`config.mk`:
```
export PLATFORM = ihp-sg13g2
export DESIGN_NAME = uart_rx_flat
export DESIGN_NICKNAME = d
export VERILOG_FILES = /design/src/rtl/uart_pkg.sv /design/src/rtl/uart_rx_if.sv /design/src/rtl/rx_sample_tick.sv /design/src/rtl/uart_rx.sv /design/src/flat_wrapper.sv
export SDC_FILE = /design/constraint.sdc
export NUM_CORES = 1
export LEC_CHECK = 0
export ABC_CLOCK_PERIOD_IN_PS = 2920
export BUFFER_PORTS_ARGS = -buffer_cell sg13g2_buf_2
export CORE_UTILIZATION = 55
export CTS_BUF_LIST = sg13g2_buf_16
export DETAILED_ROUTE_END_ITERATION = 8
export GPL_ROUTABILITY_DRIVEN = 0
export HOLD_SLACK_MARGIN = 0.02
export PLACE_DENSITY = 0.77
export SYNTH_ARGS = -nofsm -noshare
export SYNTH_HDL_FRONTEND = slang
export SYNTH_SLANG_ARGS = --single-unit
```
`constraint.sdc`:
```
create_clock -name clk -period 2.92 [get_ports clk]
set_input_delay 0 -clock clk [delete_from_list [all_inputs] [get_ports clk]]
set_output_delay 0 -clock clk [all_outputs]
set_load 0.05 [all_outputs]
```
`src/rtl/uart_pkg.sv`:
```
// Shared UART definitions: frame state encoding, oversampling constants and
// the majority-vote helper used by the receiver's mid-bit sampler.
package uart_pkg;

    // Ticks per bit; the receiver's tick bookkeeping assumes exactly 16.
    localparam int UART_OVERSAMPLE = 16;
    // Payload bits per frame, sent LSB first.
    localparam int UART_DATA_BITS  = 8;

    // Oversample tick indices inside one bit period.
    localparam logic [3:0] VOTE_FIRST = 4'd7;
    localparam logic [3:0] VOTE_MID   = 4'd8;
    localparam logic [3:0] VOTE_LAST  = 4'd9;
    localparam logic [3:0] BIT_LAST   = 4'd15;

    // Frame states shared by transmitter and receiver.
    typedef enum logic [2:0] {
        IDLE  = 3'd0,
        START = 3'd1,
        DATA  = 3'd2,
        STOP  = 3'd3,
        BREAK = 3'd4
    } uart_state_e;

    // 2-of-3 majority of three line samples.
    function automatic logic majority3(input logic a, input logic b, input logic c);
        return (a & b) | (a & c) | (b & c);
    endfunction

endpackage

```
`src/rtl/uart_rx_if.sv`:
```
// Byte-side and line-side signals of the UART receiver. The receiver is the
// master of the byte outputs; the pin/consumer side is the slave.
interface uart_rx_if #(
    parameter int DATA_BITS = 8
);
    logic                 rx_in;
    logic [DATA_BITS-1:0] data_out;
    logic                 data_valid;
    logic                 frame_err;
    logic                 busy;

    modport master (
        input  rx_in,
        output data_out,
        output data_valid,
        output frame_err,
        output busy
    );

    modport slave (
        output rx_in,
        input  data_out,
        input  data_valid,
        input  frame_err,
        input  busy
    );
endinterface

```
`src/rtl/rx_sample_tick.sv`:
```
// Oversample tick generator: one-clock tick every CLK_DIV clocks. A
// synchronous clear restarts the count so ticks line up with a start edge.
module rx_sample_tick #(
    parameter int CLK_DIV = 434
) (
    input  logic clk,
    input  logic rst_n,
    input  logic clr,
    output logic tick
);

    localparam int CW = (CLK_DIV > 1) ? $clog2(CLK_DIV) : 1;

    logic [CW-1:0] cnt_r;
    logic          tick_r;
    logic          wrap_s;

    assign wrap_s = (cnt_r == CW'(CLK_DIV - 1));
    assign tick   = tick_r;

    // Divider counter and registered tick pulse at each wrap.
    always_ff @(posedge clk or negedge rst_n) begin
        if (!rst_n) begin
            cnt_r  <= {CW{1'b0}};
            tick_r <= 1'b0;
        end else if (clr) begin
            cnt_r  <= {CW{1'b0}};
            tick_r <= 1'b0;
        end else if (wrap_s) begin
            cnt_r  <= {CW{1'b0}};
            tick_r <= 1'b1;
        end else begin
            cnt_r  <= cnt_r + CW'(1);
            tick_r <= 1'b0;
        end
    end

endmodule

```
`src/rtl/uart_rx.sv`:
```
// 8N1 UART receiver. The line is synchronised, oversampled x16 and each bit
// is decided by a 2-of-3 vote at ticks 7/8/9. Good bytes appear on data_out
// with a one-clock data_valid; a low stop bit gives a one-clock frame_err.
module uart_rx
    import uart_pkg::*;
#(
    parameter int CLK_DIV    = 434,
    parameter int OVERSAMPLE = UART_OVERSAMPLE,
    parameter int DATA_BITS  = UART_DATA_BITS
) (
    input  logic      clk,
    input  logic      rst_n,
    uart_rx_if.master rx_bus
);

    localparam int BCW = (DATA_BITS > 1) ? $clog2(DATA_BITS) : 1;

    // Line synchroniser and start-edge qualification.
    logic           sync1_r;
    logic           sync2_r;
    logic           rx_s;
    logic [1:0]     fill_cnt_r;
    logic           armed_r;
    logic           start_det_s;

    // Bit timing.
    logic           tick_s;
    logic [3:0]     samp_cnt_r;
    logic [BCW-1:0] bit_cnt_r;
    logic           at_vote_s;
    logic           at_end_s;

    // Voting and payload.
    logic           vote_a_r;
    logic           vote_b_r;
    logic           vote_s;
    logic [DATA_BITS-1:0] shift_r;

    // FSM and output staging.
    uart_state_e    state_r;
    uart_state_e    state_nxt_s;
    logic           shift_en_s;
    logic           load_s;
    logic           valid_nxt_s;
    logic           err_nxt_s;

    logic [DATA_BITS-1:0] data_out_r;
    logic           data_valid_r;
    logic           frame_err_r;
    logic           busy_r;

    assign rx_s        = sync2_r;
    // A start needs the line to have been genuinely high on the previous
    // clock, so a line already low when reset lifts is not taken as a start.
    assign start_det_s = (state_r == IDLE) && armed_r && !rx_s;
    assign at_vote_s   = tick_s && (samp_cnt_r == VOTE_LAST);
    assign at_end_s    = tick_s && (samp_cnt_r == BIT_LAST);
    assign vote_s      = majority3(vote_a_r, vote_b_r, rx_s);

    assign rx_bus.data_out   = data_out_r;
    assign rx_bus.data_valid = data_valid_r;
    assign rx_bus.frame_err  = frame_err_r;
    assign rx_bus.busy       = busy_r;

    rx_sample_tick #(
        .CLK_DIV (CLK_DIV)
    ) u_tick (
        .clk   (clk),
        .rst_n (rst_n),
        .clr   (start_det_s),
        .tick  (tick_s)
    );

    // Two-flop synchroniser, reset to the idle (high) line level.
    always_ff @(posedge clk or negedge rst_n) begin
        if (!rst_n) begin
            sync1_r <= 1'b1;
            sync2_r <= 1'b1;
        end else begin
            sync1_r <= rx_bus.rx_in;
            sync2_r <= sync1_r;
        end
    end

    // Arms start detection once the synchroniser holds real line samples
    // and the line was seen high.
    always_ff @(posedge clk or negedge rst_n) begin
        if (!rst_n) begin
            fill_cnt_r <= 2'd0;
            armed_r    <= 1'b0;
        end else begin
            if (fill_cnt_r != 2'd3) begin
                fill_cnt_r <= fill_cnt_r + 2'd1;
            end else begin
                fill_cnt_r <= fill_cnt_r;
            end
            armed_r <= fill_cnt_r[1] && rx_s;
        end
    end

    // Tick position within the bit and payload bit index.
    always_ff @(posedge clk or negedge rst_n) begin
        if (!rst_n) begin
            samp_cnt_r <= 4'd0;
            bit_cnt_r  <= {BCW{1'b0}};
        end else if (start_det_s) begin
            samp_cnt_r <= 4'd0;
            bit_cnt_r  <= {BCW{1'b0}};
        end else begin
            if (tick_s) begin
                if (samp_cnt_r == BIT_LAST) begin
                    samp_cnt_r <= 4'd0;
                end else begin
                    samp_cnt_r <= samp_cnt_r + 4'd1;
                end
            end else begin
                samp_cnt_r <= samp_cnt_r;
            end
            if ((state_r == DATA) && at_end_s) begin
                bit_cnt_r <= bit_cnt_r + BCW'(1);
            end else begin
                bit_cnt_r <= bit_cnt_r;
            end
        end
    end

    // Captures the first two vote samples; the third is taken live.
    always_ff @(posedge clk or negedge rst_n) begin
        if (!rst_n) begin
            vote_a_r <= 1'b1;
            vote_b_r <= 1'b1;
        end else if (tick_s && (samp_cnt_r == VOTE_FIRST)) begin
            vote_a_r <= rx_s;
        end else if (tick_s && (samp_cnt_r == VOTE_MID)) begin
            vote_b_r <= rx_s;
        end else begin
            vote_a_r <= vote_a_r;
            vote_b_r <= vote_b_r;
        end
    end

    // LSB-first payload shift register.
    always_ff @(posedge clk or negedge rst_n) begin
        if (!rst_n) begin
            shift_r <= {DATA_BITS{1'b0}};
        end else if (shift_en_s) begin
            shift_r <= {vote_s, shift_r[DATA_BITS-1:1]};
        end else begin
            shift_r <= shift_r;
        end
    end

    // FSM state register.
    always_ff @(posedge clk or negedge rst_n) begin
        if (!rst_n) begin
            state_r <= IDLE;
        end else begin
            state_r <= state_nxt_s;
        end
    end

    // Next-state and output strobes for the frame FSM.
    always_comb begin
        state_nxt_s = state_r;
        shift_en_s  = 1'b0;
        load_s      = 1'b0;
        valid_nxt_s = 1'b0;
        err_nxt_s   = 1'b0;
        case (state_r)
            IDLE: begin
                if (start_det_s) begin
                    state_nxt_s = START;
                end else begin
                    state_nxt_s = IDLE;
                end
            end
            START: begin
                if (at_vote_s && vote_s) begin
                    state_nxt_s = IDLE;
                end else if (at_end_s) begin
                    state_nxt_s = DATA;
                end else begin
                    state_nxt_s = START;
                end
            end
            DATA: begin
                if (at_vote_s) begin
                    shift_en_s = 1'b1;
                end else begin
                    shift_en_s = 1'b0;
                end
                if (at_end_s && (bit_cnt_r == BCW'(DATA_BITS - 1))) begin
                    state_nxt_s = STOP;
                end else begin
                    state_nxt_s = DATA;
                end
            end
            STOP: begin
                // Leave at the vote point so a start edge in the second half
                // of the stop bit is still caught.
                if (at_vote_s) begin
                    if (vote_s) begin
                        load_s      = 1'b1;
                        valid_nxt_s = 1'b1;
                        state_nxt_s = IDLE;
                    end else begin
                        err_nxt_s   = 1'b1;
                        state_nxt_s = BREAK;
                    end
                end else begin
                    state_nxt_s = STOP;
                end
            end
            BREAK: begin
                if (rx_s) begin
                    state_nxt_s = IDLE;
                end else begin
                    state_nxt_s = BREAK;
                end
            end
            default: begin
                state_nxt_s = IDLE;
            end
        endcase
    end

    // Registered byte-side outputs.
    always_ff @(posedge clk or negedge rst_n) begin
        if (!rst_n) begin
            data_out_r   <= {DATA_BITS{1'b0}};
            data_valid_r <= 1'b0;
            frame_err_r  <= 1'b0;
            busy_r       <= 1'b0;
        end else begin
            if (load_s) begin
                data_out_r <= shift_r;
            end else begin
                data_out_r <= data_out_r;
            end
            data_valid_r <= valid_nxt_s;
            frame_err_r  <= err_nxt_s;
            busy_r       <= (state_nxt_s != IDLE);
        end
    end

endmodule
```
`src/flat_wrapper.sv`:
```
// flat-port wrapper written by rule: the top's interface ports become plain ports
module uart_rx_flat import uart_pkg::*;
#(
    parameter int CLK_DIV    = 434,
    parameter int OVERSAMPLE = UART_OVERSAMPLE,
    parameter int DATA_BITS  = UART_DATA_BITS
)
  (clk, rst_n, rx_bus_rx_in, rx_bus_data_out, rx_bus_data_valid, rx_bus_frame_err, rx_bus_busy);
  uart_rx_if #(.DATA_BITS(DATA_BITS)) rx_bus_i ();
  input  logic clk;
  input  logic rst_n;
  input wire logic [$bits(rx_bus_i.rx_in)-1:0] rx_bus_rx_in;
  output wire logic [$bits(rx_bus_i.data_out)-1:0] rx_bus_data_out;
  output wire logic [$bits(rx_bus_i.data_valid)-1:0] rx_bus_data_valid;
  output wire logic [$bits(rx_bus_i.frame_err)-1:0] rx_bus_frame_err;
  output wire logic [$bits(rx_bus_i.busy)-1:0] rx_bus_busy;
  assign rx_bus_i.rx_in = rx_bus_rx_in;
  assign rx_bus_data_out = rx_bus_i.data_out;
  assign rx_bus_data_valid = rx_bus_i.data_valid;
  assign rx_bus_frame_err = rx_bus_i.frame_err;
  assign rx_bus_busy = rx_bus_i.busy;
  uart_rx #(.CLK_DIV(CLK_DIV), .OVERSAMPLE(OVERSAMPLE), .DATA_BITS(DATA_BITS)) u_core (.clk(clk), .rst_n(rst_n), .rx_bus(rx_bus_i));
endmodule
```
# After elaboration in Yosys (flattened, before gate mapping)
# Cells that the tools add are included.
# word_totals
register_bits,46
inputBits,3
word_cells,78
# classes
n_addsub,4
n_eq_ne,11
muxes,25
n_bitwise,6
reduce_logical,16
# ops
op,count
$mux W3,6
$mux W9,2
$pmux W3 S5,1
$eq A4 B4 Y1 const B,3
$mux W1,12
$mux W4,3
$logic_and A1 B1 Y1,10
$add A9 B1 Y9 const B,1
$eq A9 B9 Y1 const B,1
$eq A3 B2 Y1 const B,2
$eq A3 B3 Y1 const B,2
$add A4 B1 Y4 const B,1
$eq A4 B3 Y1 const B,1
$reduce_bool A2 Y1,2
$add A3 B1 Y3 const B,1
$and A1 B1 Y1,3
$eq A3 B1 Y1 const B,1
$logic_not A3 Y1,1
$reduce_bool A3 Y1,1
$add A2 B1 Y2 const B,1
$mux W2,1
$ne A2 B2 Y1 const B,1
$or A1 B1 Y1,2
$reduce_and A2 Y1,1
2 further kinds,2

# Depth between registers and ports, before layout
# Gate-level depths: netlist of run 1.
# depth
ltp_word,7
mapped_depth,6
mapped_depth_nobuf,4

# Modules after synthesis
# A second synthesis of run 1 with hierarchy kept.
# hier_totals
hier_cells,172
area_unflattened_um2,3674.0
# modules_own_cells
module,instances,cells_each,area_per_inst_um2,seq_area_each_um2
uart_rx,1,122,2756.0,1763.6
rx_sample_tick,1,50,918.1,489.9

# Least setup slack after synthesis of run 1
# No wires, ideal clock.
# synth_path
kind,flip-flop to flip-flop
from,register u_core.samp_cnt_r[1]
to,register u_core.bit_cnt_r[2]
t_arrival_ns,0.833
required_ns,2.802
setup_slack_ns,1.969
stages_incl_launch_ff,6
path_cell_list,dfrbpq_1 -> buf_8 -> nand4_1 -> nor4_2 -> nand2_1 -> mux2_1
# synth_via
elab_chain_len,4
# synth_lines
element,line,source
start: declaration,uart_rx.sv:28,logic [3:0] samp_cnt_r;
start signal: assignment,uart_rx.sv:114,samp_cnt_r <= samp_cnt_r + 4'd1;
start signal: assignment,uart_rx.sv:117,samp_cnt_r <= samp_cnt_r;
$eq A4 B4 Y1,uart_rx.sv:57,assign at_end_s = tick_s && (samp_cnt_r == BIT_LAST);
$logic_and A1 B1 Y1,uart_rx.sv:57,
$logic_and A1 B1 Y1,uart_rx.sv:119,if ((state_r == DATA) && at_end_s) begin
$reduce_bool A2 Y1 (no line),-,
end signal: assignment,uart_rx.sv:108,bit_cnt_r <= {BCW{1'b0}};
end signal: assignment,uart_rx.sv:120,bit_cnt_r <= bit_cnt_r + BCW'(1);
end signal: assignment,uart_rx.sv:122,bit_cnt_r <= bit_cnt_r;
end: declaration,uart_rx.sv:29,logic [BCW-1:0] bit_cnt_r;
# Every way passes these cells.
# A chain may end at the register's enable or synchronous reset.

# Worst setup path after layout of run 1
# layout_path
from,register u_core.state_r[1]
to,"register u_core.data_out_r[3], in the netlist u_core.rx_bus.data_out[3]"
# layout_via
elab_chain_len,2
# layout_lines
element,line,source
start: declaration,uart_rx.sv:40,uart_state_e state_r;
start signal: assignment,uart_rx.sv:158,state_r <= state_nxt_s;
$eq A3 B2 Y1,uart_rx.sv:169,case (state_r)
$mux W1,uart_rx.sv:169,
end signal: assignment,uart_rx.sv:230,data_out_r <= {DATA_BITS{1'b0}};
end signal: assignment,uart_rx.sv:236,data_out_r <= shift_r;
end signal: assignment,uart_rx.sv:238,data_out_r <= data_out_r;
end: declaration,uart_rx.sv:47,logic [DATA_BITS-1:0] data_out_r;
# Every way passes these cells.

==> impl_table.tex, run 1 <==
\begin{tabular}{lr}
\hline
Metric & Value \\
\hline
\multicolumn{2}{l}{\textbf{Status}} \\
\quad Outcome & finished, final reports clean \\
\multicolumn{2}{l}{\textbf{Power and ir drop}} \\
\quad Logic pwr share & 5.1\% \\
\quad Proportion of power drawn by the clock network & 38.1\% \\
\quad Net switching power figure & 263 uW \\
\quad LEAKAGE & 172 nW \\
\quad Flop pwr share & 56.8\% \\
\quad VDD IR max & 3.19 mV \\
\quad Design Power & 1.67 mW \\
\quad Total power density per cell area & 399 nW/um\^{}2 \\
\quad P\_int & 1.41 mW \\
\quad Switching share of total power & 15.7\% \\
\multicolumn{2}{l}{\textbf{Critical path}} \\
\quad Crit path capture type & flip-flop \\
\quad Cell type of the slowest stage on the worst timing path & dfrbpq\_1 \\
\quad Critical Path AT & 1.24 ns \\
\quad Buf+Inv Stages, Crit Path & 1 \\
\quad Critical Path, Cell by Cell & nand3b\_1 > nor4\_2 > nand2b\_1 > buf\_1 > mux2\_1 \\
\quad WP data required & 2.96 ns \\
\quad Critical path start-end classification & reg -> reg \\
\quad Kind of cell with the highest combined delay on the critical path & simple AND/OR/NAND/NOR gates \\
\quad Critical-path maximum fanout & 8 \\
\quad Slowest Stage Delay on Critical Path & 0.24 ns \\
\quad Startpoint class of the critical path & flip-flop \\
\multicolumn{2}{l}{\textbf{Clock tree}} \\
\quad Resize count post-CTS & 0 \\
\quad Clock buffers created by TritonCTS & 9 \\
\quad Total number of clock tree sinks & 46 \\
\quad Clock insertion delay at the later pin of the skew report & 0.16 ns \\
\quad Number of levels the H-tree was split into & 3 \\
\quad Clock input transition at the sequential cells of the worst setup and hold paths & 0.02 ns \\
\quad Root buffer cell & buf\_16 \\
\quad Clock tree from TritonCTS & done \\
\quad Buffer depth of the longest clock path & 2 \\
\multicolumn{2}{l}{\textbf{Detailed routing}} \\
\quad Routed wl Metal4 & 123 um \\
\quad Detail Route Antenna Nets & 0 \\
\quad DRC violation total after the first TritonRoute iteration & 79 \\
\quad Aggregate routed wire length & 4860 um \\
\quad Metal3 wire length & 2060 um \\
\quad Drt via density & 6.42 \\
\quad TritonRoute pass-1 iters & 4 \\
\quad DRC Markers & 0 \\
\quad Metal2 routed wirelength after detailed routing & 2680 um \\
\quad Via Count & 1271 \\
\quad Average wire per cell in the routed design & 24.5 um \\
\multicolumn{2}{l}{\textbf{Synth}} \\
\quad Main combinational cell family by area after synthesis & simple AND/OR/NAND/NOR gates \\
\quad Synthesized-area fraction occupied by xor and xnor cells & 5.55\% \\
\quad Synthesized-area fraction occupied by and/or/nand/nor cells & 17.4\% \\
\quad Top-count cell post-synth & dfrbpq\_1 \\
\quad Cell accounting for the most synthesized area & dfrbpq\_1 \\
\quad Cell Area, Synth & 3660 um\^{}2 \\
\quad Yosys warning total & 1 \\
\quad Syn Inst Count & 169 \\
\quad Count of unique library cells instantiated by Yosys & 26 \\
\quad Top cell types by occurrence after synthesis & dfrbpq\_1 (46), mux2\_1 (19), nor2\_1 (18) \\
\quad Multiplexer fraction of the synthesized cell area & 9.41\% \\
\quad Ys flop type & dfrbpq\_1 \\
\quad Net count after synthesis & 172 \\
\quad Post-synthesis sequential area ratio & 61.5\% \\
\quad FF+latch count, synth & 46 \\
\quad Fraction of the mapped netlist area in compound gates & 1.93\% \\
\quad Post-synthesis average cell area & 21.7 um\^{}2 \\
\quad Top cells by area in the synthesized netlist & dfrbpq\_1 (62\%), mux2\_1 (9.4\%), nor2\_1 (3.6\%) \\
\quad Synth top area share & 61.5\% \\
\multicolumn{2}{l}{\textbf{STA}} \\
\quad Setup repair after global routing missed its margin & false \\
\quad Summed negative setup slack over all endpoints & 0 ns \\
\quad Actual transition at the worst max-transition pin & 0.224 ns \\
\quad Final-report hold violation count & 0 \\
\quad Slack of the critical path & 1.72 ns \\
\quad Crit path time final & 1.20 ns \\
\quad Maximum clock frequency & 837 MHz \\
\quad Endpoints failing setup & 0 \\
\quad Number of max-fanout violations in the final report & 0 \\
\quad Number of max-slew violations in the final report & 0 \\
\quad Headroom to the max-slew limit & 91.1\% \\
\quad Final period utilization & 40.9\% \\
\quad Setup Skew & 0.00392 ns \\
\multicolumn{2}{l}{\textbf{Placed design}} \\
\quad Port Buffer Count & 13 \\
\quad Worst slack at placement & 1.74 ns \\
\quad Final HPWL DP & 3420 um \\
\multicolumn{2}{l}{\textbf{Finish}} \\
\quad Share of cells above drive strength 1 & 12.1\% \\
\quad Final antenna diode count & 0 \\
\quad Area added between synthesis and finish & 14.3\% \\
\quad Final net count & 201 \\
\multicolumn{2}{l}{\textbf{Global routing}} \\
\quad Wire length of the first global-routing pass & 8100 um \\
\quad All-layer global routing usage & 5.43\% \\
\quad Vias in the first global route & 1295 \\
\quad Largest net degree at the start of global routing & 9 \\
\quad Remaining global-route overflow & 0 \\
\quad Number of antenna violations at the first check in global routing & 0 \\
\multicolumn{2}{l}{\textbf{Floorplan}} \\
\quad Cell row count & 21 \\
\quad Number of well taps & 0 \\
\quad Placeable Area & 6440 um\^{}2 \\
\quad Chip width & 117 um \\
\quad Top-level I/O count & 14 \\
\quad Initial standard-cell utilization of the core & 56.9\% \\
\quad Die outline area & 13600 um\^{}2 \\
\quad Vertical die dimension & 117 um \\
\multicolumn{2}{l}{\textbf{Run}} \\
\quad Max-capacitance violation count & 0 \\
\multicolumn{2}{l}{\textbf{Hold path}} \\
\quad Class of the tightest hold or removal check & in -> async \\
\hline
\end{tabular}
area by class of cell:
| type | instances | area, um^2 |
|---|---|---|
| Sequential cell | 46 | 2250 |
| Fill cell | 286 | 2250 |
| Multi-Input combinational cell | 108 | 1260 |
| Clock buffer | 9 | 408 |
| Timing Repair Buffer | 25 | 214 |
| Inverter | 8 | 43.5 |
| Clock inverter | 2 | 10.9 |
per-layer routing:
layer | track usage (%) | share of wire (%) | vias up
Metal1 | - | - | 669
Metal2 | 14.6 | 55 | 576
Metal3 | 7.90 | 42 | 26
Metal4 | 0.175 | 2.5 | 0
Metal5 | 0 | 0 | -
cell usage in the layout, fill, tap and decap left out:
cell type      instances
buf_16                 9
a21oi_1                2
nor4_2                 2
and4_1                 4
o21ai_1                3
nor2_1                18
nor2b_1                4
nand2_1               11
nor3_1                 2
mux2_1                19
and3_1                 2
buf_1                 11
inv_1                 10
nand3b_1               1
or2_1                  4
nand4_1                8
buf_2                 13
nor4_1                 1
xnor2_1                6
xor2_1                 8
dlygate4sd3_1          1
nand3_1                6
dfrbpq_1              46
and2_1                 2
a21o_1                 2
nand2b_1               3
flip-flops by register name (all words and copies together) (netlist names):
signal                    count
u_core.u_tick.cnt_r           9
u_core.shift_r                8
u_core.bit_cnt_r              3
u_core.fill_cnt_r             2
u_core.state_r                3
u_core.rx_bus.data_valid      1
u_core.rx_s                   1
u_core.vote_b_r               1
u_core.armed_r                1
u_core.rx_bus.frame_err       1
u_core.sync1_r                1
u_core.vote_a_r               1
u_core.rx_bus.data_out        8
u_core.samp_cnt_r             4
u_core.u_tick.tick            1
u_core.rx_bus.busy            1
power by group through the flow:
stage,clock network (mW),registers [mW],logic (mW)
after floorplan,0,0.949,0.0586
after global placement,0,0.952,0.0797
final,0.636,0.947,0.0858
after global routing,0.665,0.951,0.0982
after CTS,0.642,0.947,0.0873
after detailed placement,0,0.953,0.0846
worst paths after layout:
check | start | to | slack (ns) | depth (start not counted)
worst max-delay path | u_core.state_r[1] | u_core.rx_bus.data_out[3] | 1.72 | 5
worst min-delay path | rst_n | u_core.shift_r[5] | 0.05 | 1
worst max register to register | u_core.state_r[1] | u_core.rx_bus.data_out[3] | 1.72 | 5
worst min register to register | u_core.sync1_r | u_core.rx_s | 0.19 | 0
max in group asynchronous | rst_n | u_core.bit_cnt_r[1] | 2.07 | 4
min in group clk | u_core.sync1_r | u_core.rx_s | 0.19 | 0
cell families after synthesis:
group	after synthesis
xor+xnor	14
simple gates	68
buf+inv	15
compound gates	7
mux	19
flops	46
metrics by stage:
stage	utilization (%)	hold WS, ns	cells	cell area (um^2)
after detailed placement	58.3	0.111	186	3750
after global placement	58.3	0.111	186	3750
final	65.0	0.0481	198	4190
after global routing	65.0	0.0460	198	4190
after floorplan	-	0.0508	169	3660
after CTS	65.0	0.0457	198	4190
timing repair:
| action | CTS | global route |
|---|---|---|
| hold buffers | 1 | 0 |
| setup buffers | 0 | 0 |
| hold endpoints to repair | 1 | 0 |
Power figures use the tool's default switching activity.
==> run 2: changes to the inputs <==
--- a/config.mk
+++ b/config.mk
@@ -5,7 +5,7 @@
 export SDC_FILE = /design/constraint.sdc
 export NUM_CORES = 1
 export LEC_CHECK = 0
-export ABC_CLOCK_PERIOD_IN_PS = 2920
+export ABC_CLOCK_PERIOD_IN_PS = 1200
 export BUFFER_PORTS_ARGS = -buffer_cell sg13g2_buf_2
 export CORE_UTILIZATION = 55
 export CTS_BUF_LIST = sg13g2_buf_16
==> constraint.sdc (replaced) <==
create_clock -name clk -period 1.2 [get_ports clk]
set_input_delay 0 -clock clk [delete_from_list [all_inputs] [get_ports clk]]
set_output_delay 0 -clock clk [all_outputs]
set_load 0.05 [all_outputs]
==> run 2 against run 1 <==
Compared with the run above:
- final cell count increased by 5.6%
- largest power group unchanged
- register-to-register slack lost 1.6 ns
- critical path depth unchanged
- cell area up 2.0%
- clock power increased by 140%
- via count up 7.5%
- clock skew fell by 0.0024 ns
- first-iteration DRC count rose by 25%
- flip-flop and latch count is the same
==> impl_table.tex, run 2 (same netlist as run 1, synthesis figures left out) <==
\begin{tabular}{lr}
\hline
Metric & Value \\
\hline
\multicolumn{2}{l}{\textbf{Status}} \\
\quad Outcome & finished, final reports clean \\
\multicolumn{2}{l}{\textbf{Finish}} \\
\quad Max FFs per register & 9 (unchanged) \\
\quad Largest register by flop count & u\_core.u\_tick.cnt\_r \\
\quad Final design utilization & 66.4\% (+1.3 points) \\
\quad FF+latch area & 2250 um\^{}2 (unchanged) \\
\quad Filler cell count & 282 (-1.4\%) \\
\quad Share of cells above drive strength 1 & 12.9\% (+0.80 points) \\
\quad Commonest non-fill, non-tap cells in the layout & dfrbpq\_1 (46), mux2\_1 (19), buf\_1 (19), nor2\_1 (18), buf\_2 (16) \\
\quad Area added between synthesis and finish & 16.6\% \\
\quad Final net count & 212 (+5.5\%) \\
\quad Area of combinational cells with multiple inputs & 1260 um\^{}2 (unchanged) \\
\quad Most frequent standard cell in the layout excluding fill and tap cells & dfrbpq\_1 \\
\quad Final antenna diode count & 0 (unchanged) \\
\multicolumn{2}{l}{\textbf{Critical path}} \\
\quad Worst setup slack for register-to-register paths & 0.10 ns (-1.62 ns) \\
\quad WP data required & 1.24 ns (-1.72 ns) \\
\quad Launching instance or port of the critical path & u\_core.samp\_cnt\_r[3] \\
\quad Cell depth of the worst flop-to-flop path & 5 (unchanged) \\
\quad Critical path start-end classification & reg -> reg \\
\quad Critical Path, Cell by Cell & nand3\_1 > nor4\_2 > nand2b\_1 > buf\_2 > mux2\_1 \\
\quad Startpoint class of the critical path & flip-flop \\
\quad Critical R2R Capture & u\_core.rx\_bus.data\_out[3] \\
\quad Critical-path maximum fanout & 8 (unchanged) \\
\quad Cell type of the slowest stage on the worst timing path & dfrbpq\_1 \\
\quad Critical Path AT & 1.14 ns (-0.10 ns) \\
\quad Reg2reg start & u\_core.samp\_cnt\_r[3] \\
\quad Critical Path End & u\_core.rx\_bus.data\_out[3] \\
\quad Total number of cells along the worst setup path & 5 (unchanged) \\
\quad Kind of cell with the highest combined delay on the critical path & simple AND/OR/NAND/NOR gates \\
\quad Buf+Inv Stages, Crit Path & 1 (unchanged) \\
\quad Slowest Stage Delay on Critical Path & 0.26 ns (+0.02 ns) \\
\quad Crit path capture type & flip-flop \\
\multicolumn{2}{l}{\textbf{Clock tree}} \\
\quad Clock input transition at the sequential cells of the worst setup and hold paths & 0.02 ns (about the same) \\
\quad Number of levels the H-tree was split into & 3 (unchanged) \\
\quad Post-CTS setup buffer count & 0 (unchanged) \\
\quad Clock buffers created by TritonCTS & 9 (unchanged) \\
\quad Buffer depth of the longest clock path & 2 (unchanged) \\
\quad Total number of clock tree sinks & 46 (unchanged) \\
\quad Clock insertion delay at the later pin of the skew report & 0.16 ns (about the same) \\
\quad Clock tree from TritonCTS & done \\
\quad Root buffer cell & buf\_16 \\
\multicolumn{2}{l}{\textbf{Global routing}} \\
\quad All-layer global routing usage & 5.80\% (+0.37 points) \\
\quad Number of antenna violations at the first check in global routing & 0 (unchanged) \\
\quad Wire length of the first global-routing pass & 8670 um (+7.0\%) \\
\quad Largest net degree at the start of global routing & 9 (unchanged) \\
\quad Remaining global-route overflow & 0 (unchanged) \\
\quad Vias in the first global route & 1370 (+5.8\%) \\
\multicolumn{2}{l}{\textbf{Floorplan}} \\
\quad Die outline area & 13600 um\^{}2 (unchanged) \\
\quad Placeable Area & 6440 um\^{}2 (unchanged) \\
\quad Chip width & 117 um (unchanged) \\
\quad Cell row count & 21 (unchanged) \\
\quad Initial standard-cell utilization of the core & 56.9\% (unchanged) \\
\quad Top-level I/O count & 14 (unchanged) \\
\quad Number of well taps & 0 (unchanged) \\
\quad Vertical die dimension & 117 um (unchanged) \\
\multicolumn{2}{l}{\textbf{STA}} \\
\quad Crit path time final & 1.10 ns (-0.0965 ns) \\
\quad Final-report hold violation count & 0 (unchanged) \\
\quad Endpoints failing setup & 0 (unchanged) \\
\quad Final period utilization & 91.6\% (+51 points) \\
\quad Headroom to the max-slew limit & 90.9\% (-0.15 points) \\
\quad Fin Hold WS & 0.148 ns (+0.100 ns) \\
\quad Summed negative setup slack over all endpoints & 0 ns (unchanged) \\
\quad Actual transition at the worst max-transition pin & 0.228 ns (+0.00381 ns) \\
\quad Setup repair after global routing missed its margin & false \\
\quad Number of max-fanout violations in the final report & 0 (unchanged) \\
\quad Number of max-slew violations in the final report & 0 (unchanged) \\
\quad Maximum clock frequency & 910 MHz (+8.8\%) \\
\quad Setup Skew & 0.00155 ns (-0.00237 ns) \\
\multicolumn{2}{l}{\textbf{Detailed routing}} \\
\quad Drt via density & 6.54 (+1.8\%) \\
\quad Via Count & 1366 (+7.5\%) \\
\quad Average wire per cell in the routed design & 24.9 um (+1.6\%) \\
\quad DRC Markers & 0 (unchanged) \\
\quad Aggregate routed wire length & 5210 um (+7.2\%) \\
\quad Detail Route Antenna Nets & 0 (unchanged) \\
\quad TritonRoute pass-1 iters & 4 (unchanged) \\
\quad DRC violation total after the first TritonRoute iteration & 99 (+25\%) \\
\multicolumn{2}{l}{\textbf{Placed design}} \\
\quad Port Buffer Count & 13 (unchanged) \\
\quad Final HPWL DP & 3950 um (+15\%) \\
\multicolumn{2}{l}{\textbf{Power and ir drop}} \\
\quad Design Power & 4.05 mW (+140\%) \\
\quad LEAKAGE & 169 nW (-1.7\%) \\
\quad VDD IR max & 11.5 mV (+260\%) \\
\quad Total power density per cell area & 948 nW/um\^{}2 (+140\%) \\
\multicolumn{2}{l}{\textbf{Run}} \\
\quad Max-capacitance violation count & 0 (unchanged) \\
\multicolumn{2}{l}{\textbf{Hold path}} \\
\quad Class of the tightest hold or removal check & in -> async \\
\hline
\end{tabular}
run 2: where the power goes:
group | internal (mW) | switching [mW] | total, mW
clock network | 1.09 | 0.436 | 1.53
logic | 0.104 | 0.110 | 0.214
registers | 2.23 | 0.0813 | 2.31
run 2: metrics by stage:
stage | cells | instance area, um^2 | setup slack [ns]
global route | 209 | 4270 | 0.0189
floorplan | 169 | 3660 | 0.249
global placement | 197 | 3830 | 0.144
finish | 209 | 4270 | 0.101
CTS | 209 | 4270 | 0.0622
detailed placement | 197 | 3830 | 0.0705
run 2: timing repair:
| action | CTS | global route |
|---|---|---|
| hold endpoints to repair | 1 | 0 |
| endpoints found under the setup margin | 0 | 10 |
| hold buffers | 1 | 0 |
| gates resized for setup | 0 | 2 |
run 2: worst min-delay path by stage:
stage / endpoint / startpoint / depth (start not counted)
after floorplan: u_core.sync1_r / rx_bus_rx_in / 1
after global placement: u_core.sync1_r / rx_bus_rx_in / 2
after detailed placement: u_core.sync1_r / rx_bus_rx_in / 2
after CTS: u_core.fill_cnt_r[0] / rst_n / 2
after global routing: u_core.fill_cnt_r[0] / rst_n / 2
final: u_core.fill_cnt_r[0] / rst_n / 2
run 2: routing by layer:
layer	global-route usage (%)	wire [um]	vias to the layer above
Metal2	15.6	2810	616
Metal4	0.421	340	0
Metal5	0	0	-
Metal1	-	-	692
Metal3	8.24	2060	58
run 2: cell type report:
class                   instances  share of cell area [%]
multi-input cells             108                    29.4
inverters                       8                    1.02
repair buffers                 36                    7.01
clock buffers                   9                    9.55
flip-flops and latches         46                    52.7
clock inverters                 2                   0.255
==> run 3: changes to the inputs <==
--- a/config.mk
+++ b/config.mk
@@ -5,9 +5,9 @@
 export SDC_FILE = /design/constraint.sdc
 export NUM_CORES = 1
 export LEC_CHECK = 0
-export ABC_CLOCK_PERIOD_IN_PS = 1200
+export ABC_CLOCK_PERIOD_IN_PS = 1000
 export BUFFER_PORTS_ARGS = -buffer_cell sg13g2_buf_2
-export CORE_UTILIZATION = 55
+export CORE_UTILIZATION = 53
 export CTS_BUF_LIST = sg13g2_buf_16
 export DETAILED_ROUTE_END_ITERATION = 8
 export GPL_ROUTABILITY_DRIVEN = 0
==> constraint.sdc (replaced) <==
create_clock -name clk -period 1 [get_ports clk]
set_input_delay 0 -clock clk [delete_from_list [all_inputs] [get_ports clk]]
set_output_delay 0 -clock clk [all_outputs]
set_load 0.05 [all_outputs]
==> run 3 against run 2 <==
Compared with the run above:
- global-route usage fell by 0.16 points
- maximum frequency is 11% higher
- first-iteration DRC count fell by 42%
- critical path type unchanged
- largest power group unchanged
- highest routed layer unchanged
==> impl_table.tex, run 3 (same netlist as run 1, synthesis figures left out) <==
\begin{tabular}{lr}
\hline
Metric & Value \\
\hline
\multicolumn{2}{l}{\textbf{Detailed routing}} \\
\quad Metal3 wire length & 2180 um (+5.8\%) \\
\quad Metal2 routed wirelength after detailed routing & 3010 um (+7.0\%) \\
\quad DRC Markers & 0 (unchanged) \\
\quad Via Count & 1361 (-0.37\%) \\
\quad Drt via density & 6.13 (-6.2\%) \\
\quad Aggregate routed wire length & 5400 um (+3.6\%) \\
\quad Average wire per cell in the routed design & 24.3 um (-2.5\%) \\
\quad DRC violation total after the first TritonRoute iteration & 57 (-42\%) \\
\quad TritonRoute pass-1 iters & 4 (unchanged) \\
\quad Detail Route Antenna Nets & 0 (unchanged) \\
\quad Routed wl Metal4 & 210 um (-38\%) \\
\quad Top routing layer in use & Metal4 \\
\multicolumn{2}{l}{\textbf{Clock tree}} \\
\quad Total number of clock tree sinks & 46 (unchanged) \\
\quad Clock input transition at the sequential cells of the worst setup and hold paths & 0.02 ns (about the same) \\
\quad Root buffer cell & buf\_16 \\
\quad Clock tree from TritonCTS & done \\
\quad Clock buffers created by TritonCTS & 9 (unchanged) \\
\quad Buffer depth of the longest clock path & 2 (unchanged) \\
\quad Clock insertion delay at the later pin of the skew report & 0.16 ns (about the same) \\
\quad Number of levels the H-tree was split into & 3 (unchanged) \\
\multicolumn{2}{l}{\textbf{Floorplan}} \\
\quad Placeable Area & 6550 um\^{}2 (+1.8\%) \\
\quad Cell row count & 21 (unchanged) \\
\quad Die outline area & 14000 um\^{}2 (+2.6\%) \\
\quad Initial standard-cell utilization of the core & 55.9\% (-0.99 points) \\
\quad Top-level I/O count & 14 (unchanged) \\
\quad Vertical die dimension & 118 um (+1.3\%) \\
\quad Chip width & 118 um (+1.3\%) \\
\quad Number of well taps & 0 (unchanged) \\
\multicolumn{2}{l}{\textbf{Finish}} \\
\quad Final antenna diode count & 0 (unchanged) \\
\quad Share of cells above drive strength 1 & 19.8\% (+6.9 points) \\
\quad Area added between synthesis and finish & 21.7\% \\
\quad Final instance area & 4460 um\^{}2 (+4.3\%) \\
\quad Commonest non-fill, non-tap cells in the layout & dfrbpq\_1 (41), buf\_1 (23), buf\_2 (20), mux2\_1 (19), nor2\_1 (18) \\
\quad Final net count & 225 (+6.1\%) \\
\quad Most frequent standard cell in the layout excluding fill and tap cells & dfrbpq\_1 \\
\quad Largest register by flop count & u\_core.u\_tick.cnt\_r \\
\quad Max FFs per register & 9 (unchanged) \\
\quad Filler cell count & 283 (+0.35\%) \\
\quad Area of combinational cells with multiple inputs & 1270 um\^{}2 (+0.87\%) \\
\quad FF+latch area & 2260 um\^{}2 (+0.40\%) \\
\multicolumn{2}{l}{\textbf{STA}} \\
\quad Setup Skew & 0.00122 ns (-0.000323 ns) \\
\quad Final period utilization & 99.2\% (+7.7 points) \\
\quad Number of max-slew violations in the final report & 0 (unchanged) \\
\quad Headroom to the max-slew limit & 92.0\% (+1.1 points) \\
\quad Setup repair after global routing missed its margin & true \\
\quad Fin Hold WS & 0.0507 ns (-0.0974 ns) \\
\quad Number of max-fanout violations in the final report & 0 (unchanged) \\
\quad Maximum clock frequency & 1010 MHz (+11\%) \\
\quad Final-report hold violation count & 0 (unchanged) \\
\quad Crit path time final & 0.992 ns (-0.106 ns) \\
\quad Actual transition at the worst max-transition pin & 0.200 ns (-0.0280 ns) \\
\quad Endpoints failing setup & 0 (unchanged) \\
\multicolumn{2}{l}{\textbf{Placed design}} \\
\quad Final HPWL DP & 3800 um (-4.0\%) \\
\quad Port Buffer Count & 13 (unchanged) \\
\quad Cell area after placement & 3910 um\^{}2 (+2.1\%) \\
\multicolumn{2}{l}{\textbf{Power and ir drop}} \\
\quad LEAKAGE & 167 nW (-1.2\%) \\
\quad VDD IR max & 5.64 mV (-51\%) \\
\quad Design Power & 4.87 mW (+20\%) \\
\quad Total power density per cell area & 1090 nW/um\^{}2 (+15\%) \\
\multicolumn{2}{l}{\textbf{Global routing}} \\
\quad Largest net degree at the start of global routing & 9 (unchanged) \\
\quad Remaining global-route overflow & 0 (unchanged) \\
\quad All-layer global routing usage & 5.64\% (-0.16 points) \\
\quad Wire length of the first global-routing pass & 8770 um (+1.2\%) \\
\quad Number of antenna violations at the first check in global routing & 0 (unchanged) \\
\quad Vias in the first global route & 1444 (+5.4\%) \\
\multicolumn{2}{l}{\textbf{Critical path}} \\
\quad Crit path capture type & flip-flop \\
\quad Most frequent cell on the critical path & nand2\_1 \\
\quad Critical Path AT & 1.03 ns (-0.11 ns) \\
\quad Critical-path maximum fanout & 5 (-3) \\
\quad Critical path start-end classification & reg -> reg \\
\quad Slowest Stage Delay on Critical Path & 0.20 ns (-0.06 ns) \\
\quad Cell type of the slowest stage on the worst timing path & nor4\_2 \\
\quad Critical Path, Cell by Cell & buf\_1 > nand2\_1 > nor4\_2 > nand2\_1 > mux2\_1 \\
\quad WP data required & 1.04 ns (-0.20 ns) \\
\quad Startpoint class of the critical path & flip-flop \\
\multicolumn{2}{l}{\textbf{Status}} \\
\quad Outcome & finished, final reports clean \\
\multicolumn{2}{l}{\textbf{Run}} \\
\quad Max-capacitance violation count & 0 (unchanged) \\
\multicolumn{2}{l}{\textbf{Hold path}} \\
\quad Class of the tightest hold or removal check & in -> async \\
\hline
\end{tabular}
[run 3: cell types whose count changed in the layout (fill, tap and decap cells not counted), sizes merged]
cell  change
buf      +13
[run 3: final timing paths]
check	cells past startpoint	startpoint	endpoint	slack [ns]
setup / recovery	5	u_core.state_r[1]	u_core.bit_cnt_r[2]	0.008
hold / removal	1	rst_n	u_core.u_tick.cnt_r[6]	0.05
setup reg to reg	5	u_core.state_r[1]	u_core.bit_cnt_r[2]	0.008
hold reg to reg	0	u_core.sync1_r	u_core.rx_s	0.19
max in group asynchronous	3	rst_n	u_core.rx_bus.data_out[4]	0.59
min in group clk	0	u_core.sync1_r	u_core.rx_s	0.19
[run 3: area by class of cell]
class	instances	area share [%]
repair buffers	49	10.4
clock buffers	9	9.16
flip-flops and latches	46	50.8
multi-input cells	108	28.4
clock inverters	2	0.244
inverters	8	0.977
[run 3: layer usage]
layer   global-route usage, %  up-vias
Metal1                      -      719
Metal3                   8.19       35
Metal5                      0        -
Metal2                   14.8      607
Metal4                  0.513        0
[run 3: what timing repair did]
action | in CTS | in global routing
setup buffers | 2 | 5
setup endpoints to repair | 9 | 31
hold buffers | 1 | 0
endpoints found under the hold margin | 1 | 0
gates resized for setup | 2 | 13
pin swaps | 1 | 7
[run 3: report_power, final]
part           total (mW)  switching (mW)  internal, mW
Combinational       0.263           0.129         0.134
Clock                1.84           0.529          1.31
Sequential           2.77          0.0945          2.68
Total                4.87           0.753          4.12
[run 3: critical path: cells and delay by family (launching register included)]
kind | cells | cell delay (ns)
muxes | 1 | 0.14
DFF | 1 | 0.18
buffers and inverters | 1 | 0.13
and+or+nand+nor | 3 | 0.43
[run 3: per-stage QoR]
stage	setup slack (ns)	TNS [ns]	utilization [%]	cells
2_1_floorplan	0.0494	0	-	169
3_3_place_gp	0.0264	0	59.7	203
3_5_place_dp	-0.0118	-0.0153	59.7	203
4_1_cts	0.00244	0	66.7	217
5_1_grt	-0.0662	-0.519	68.0	222
6_report	0.00780	0	68.0	222
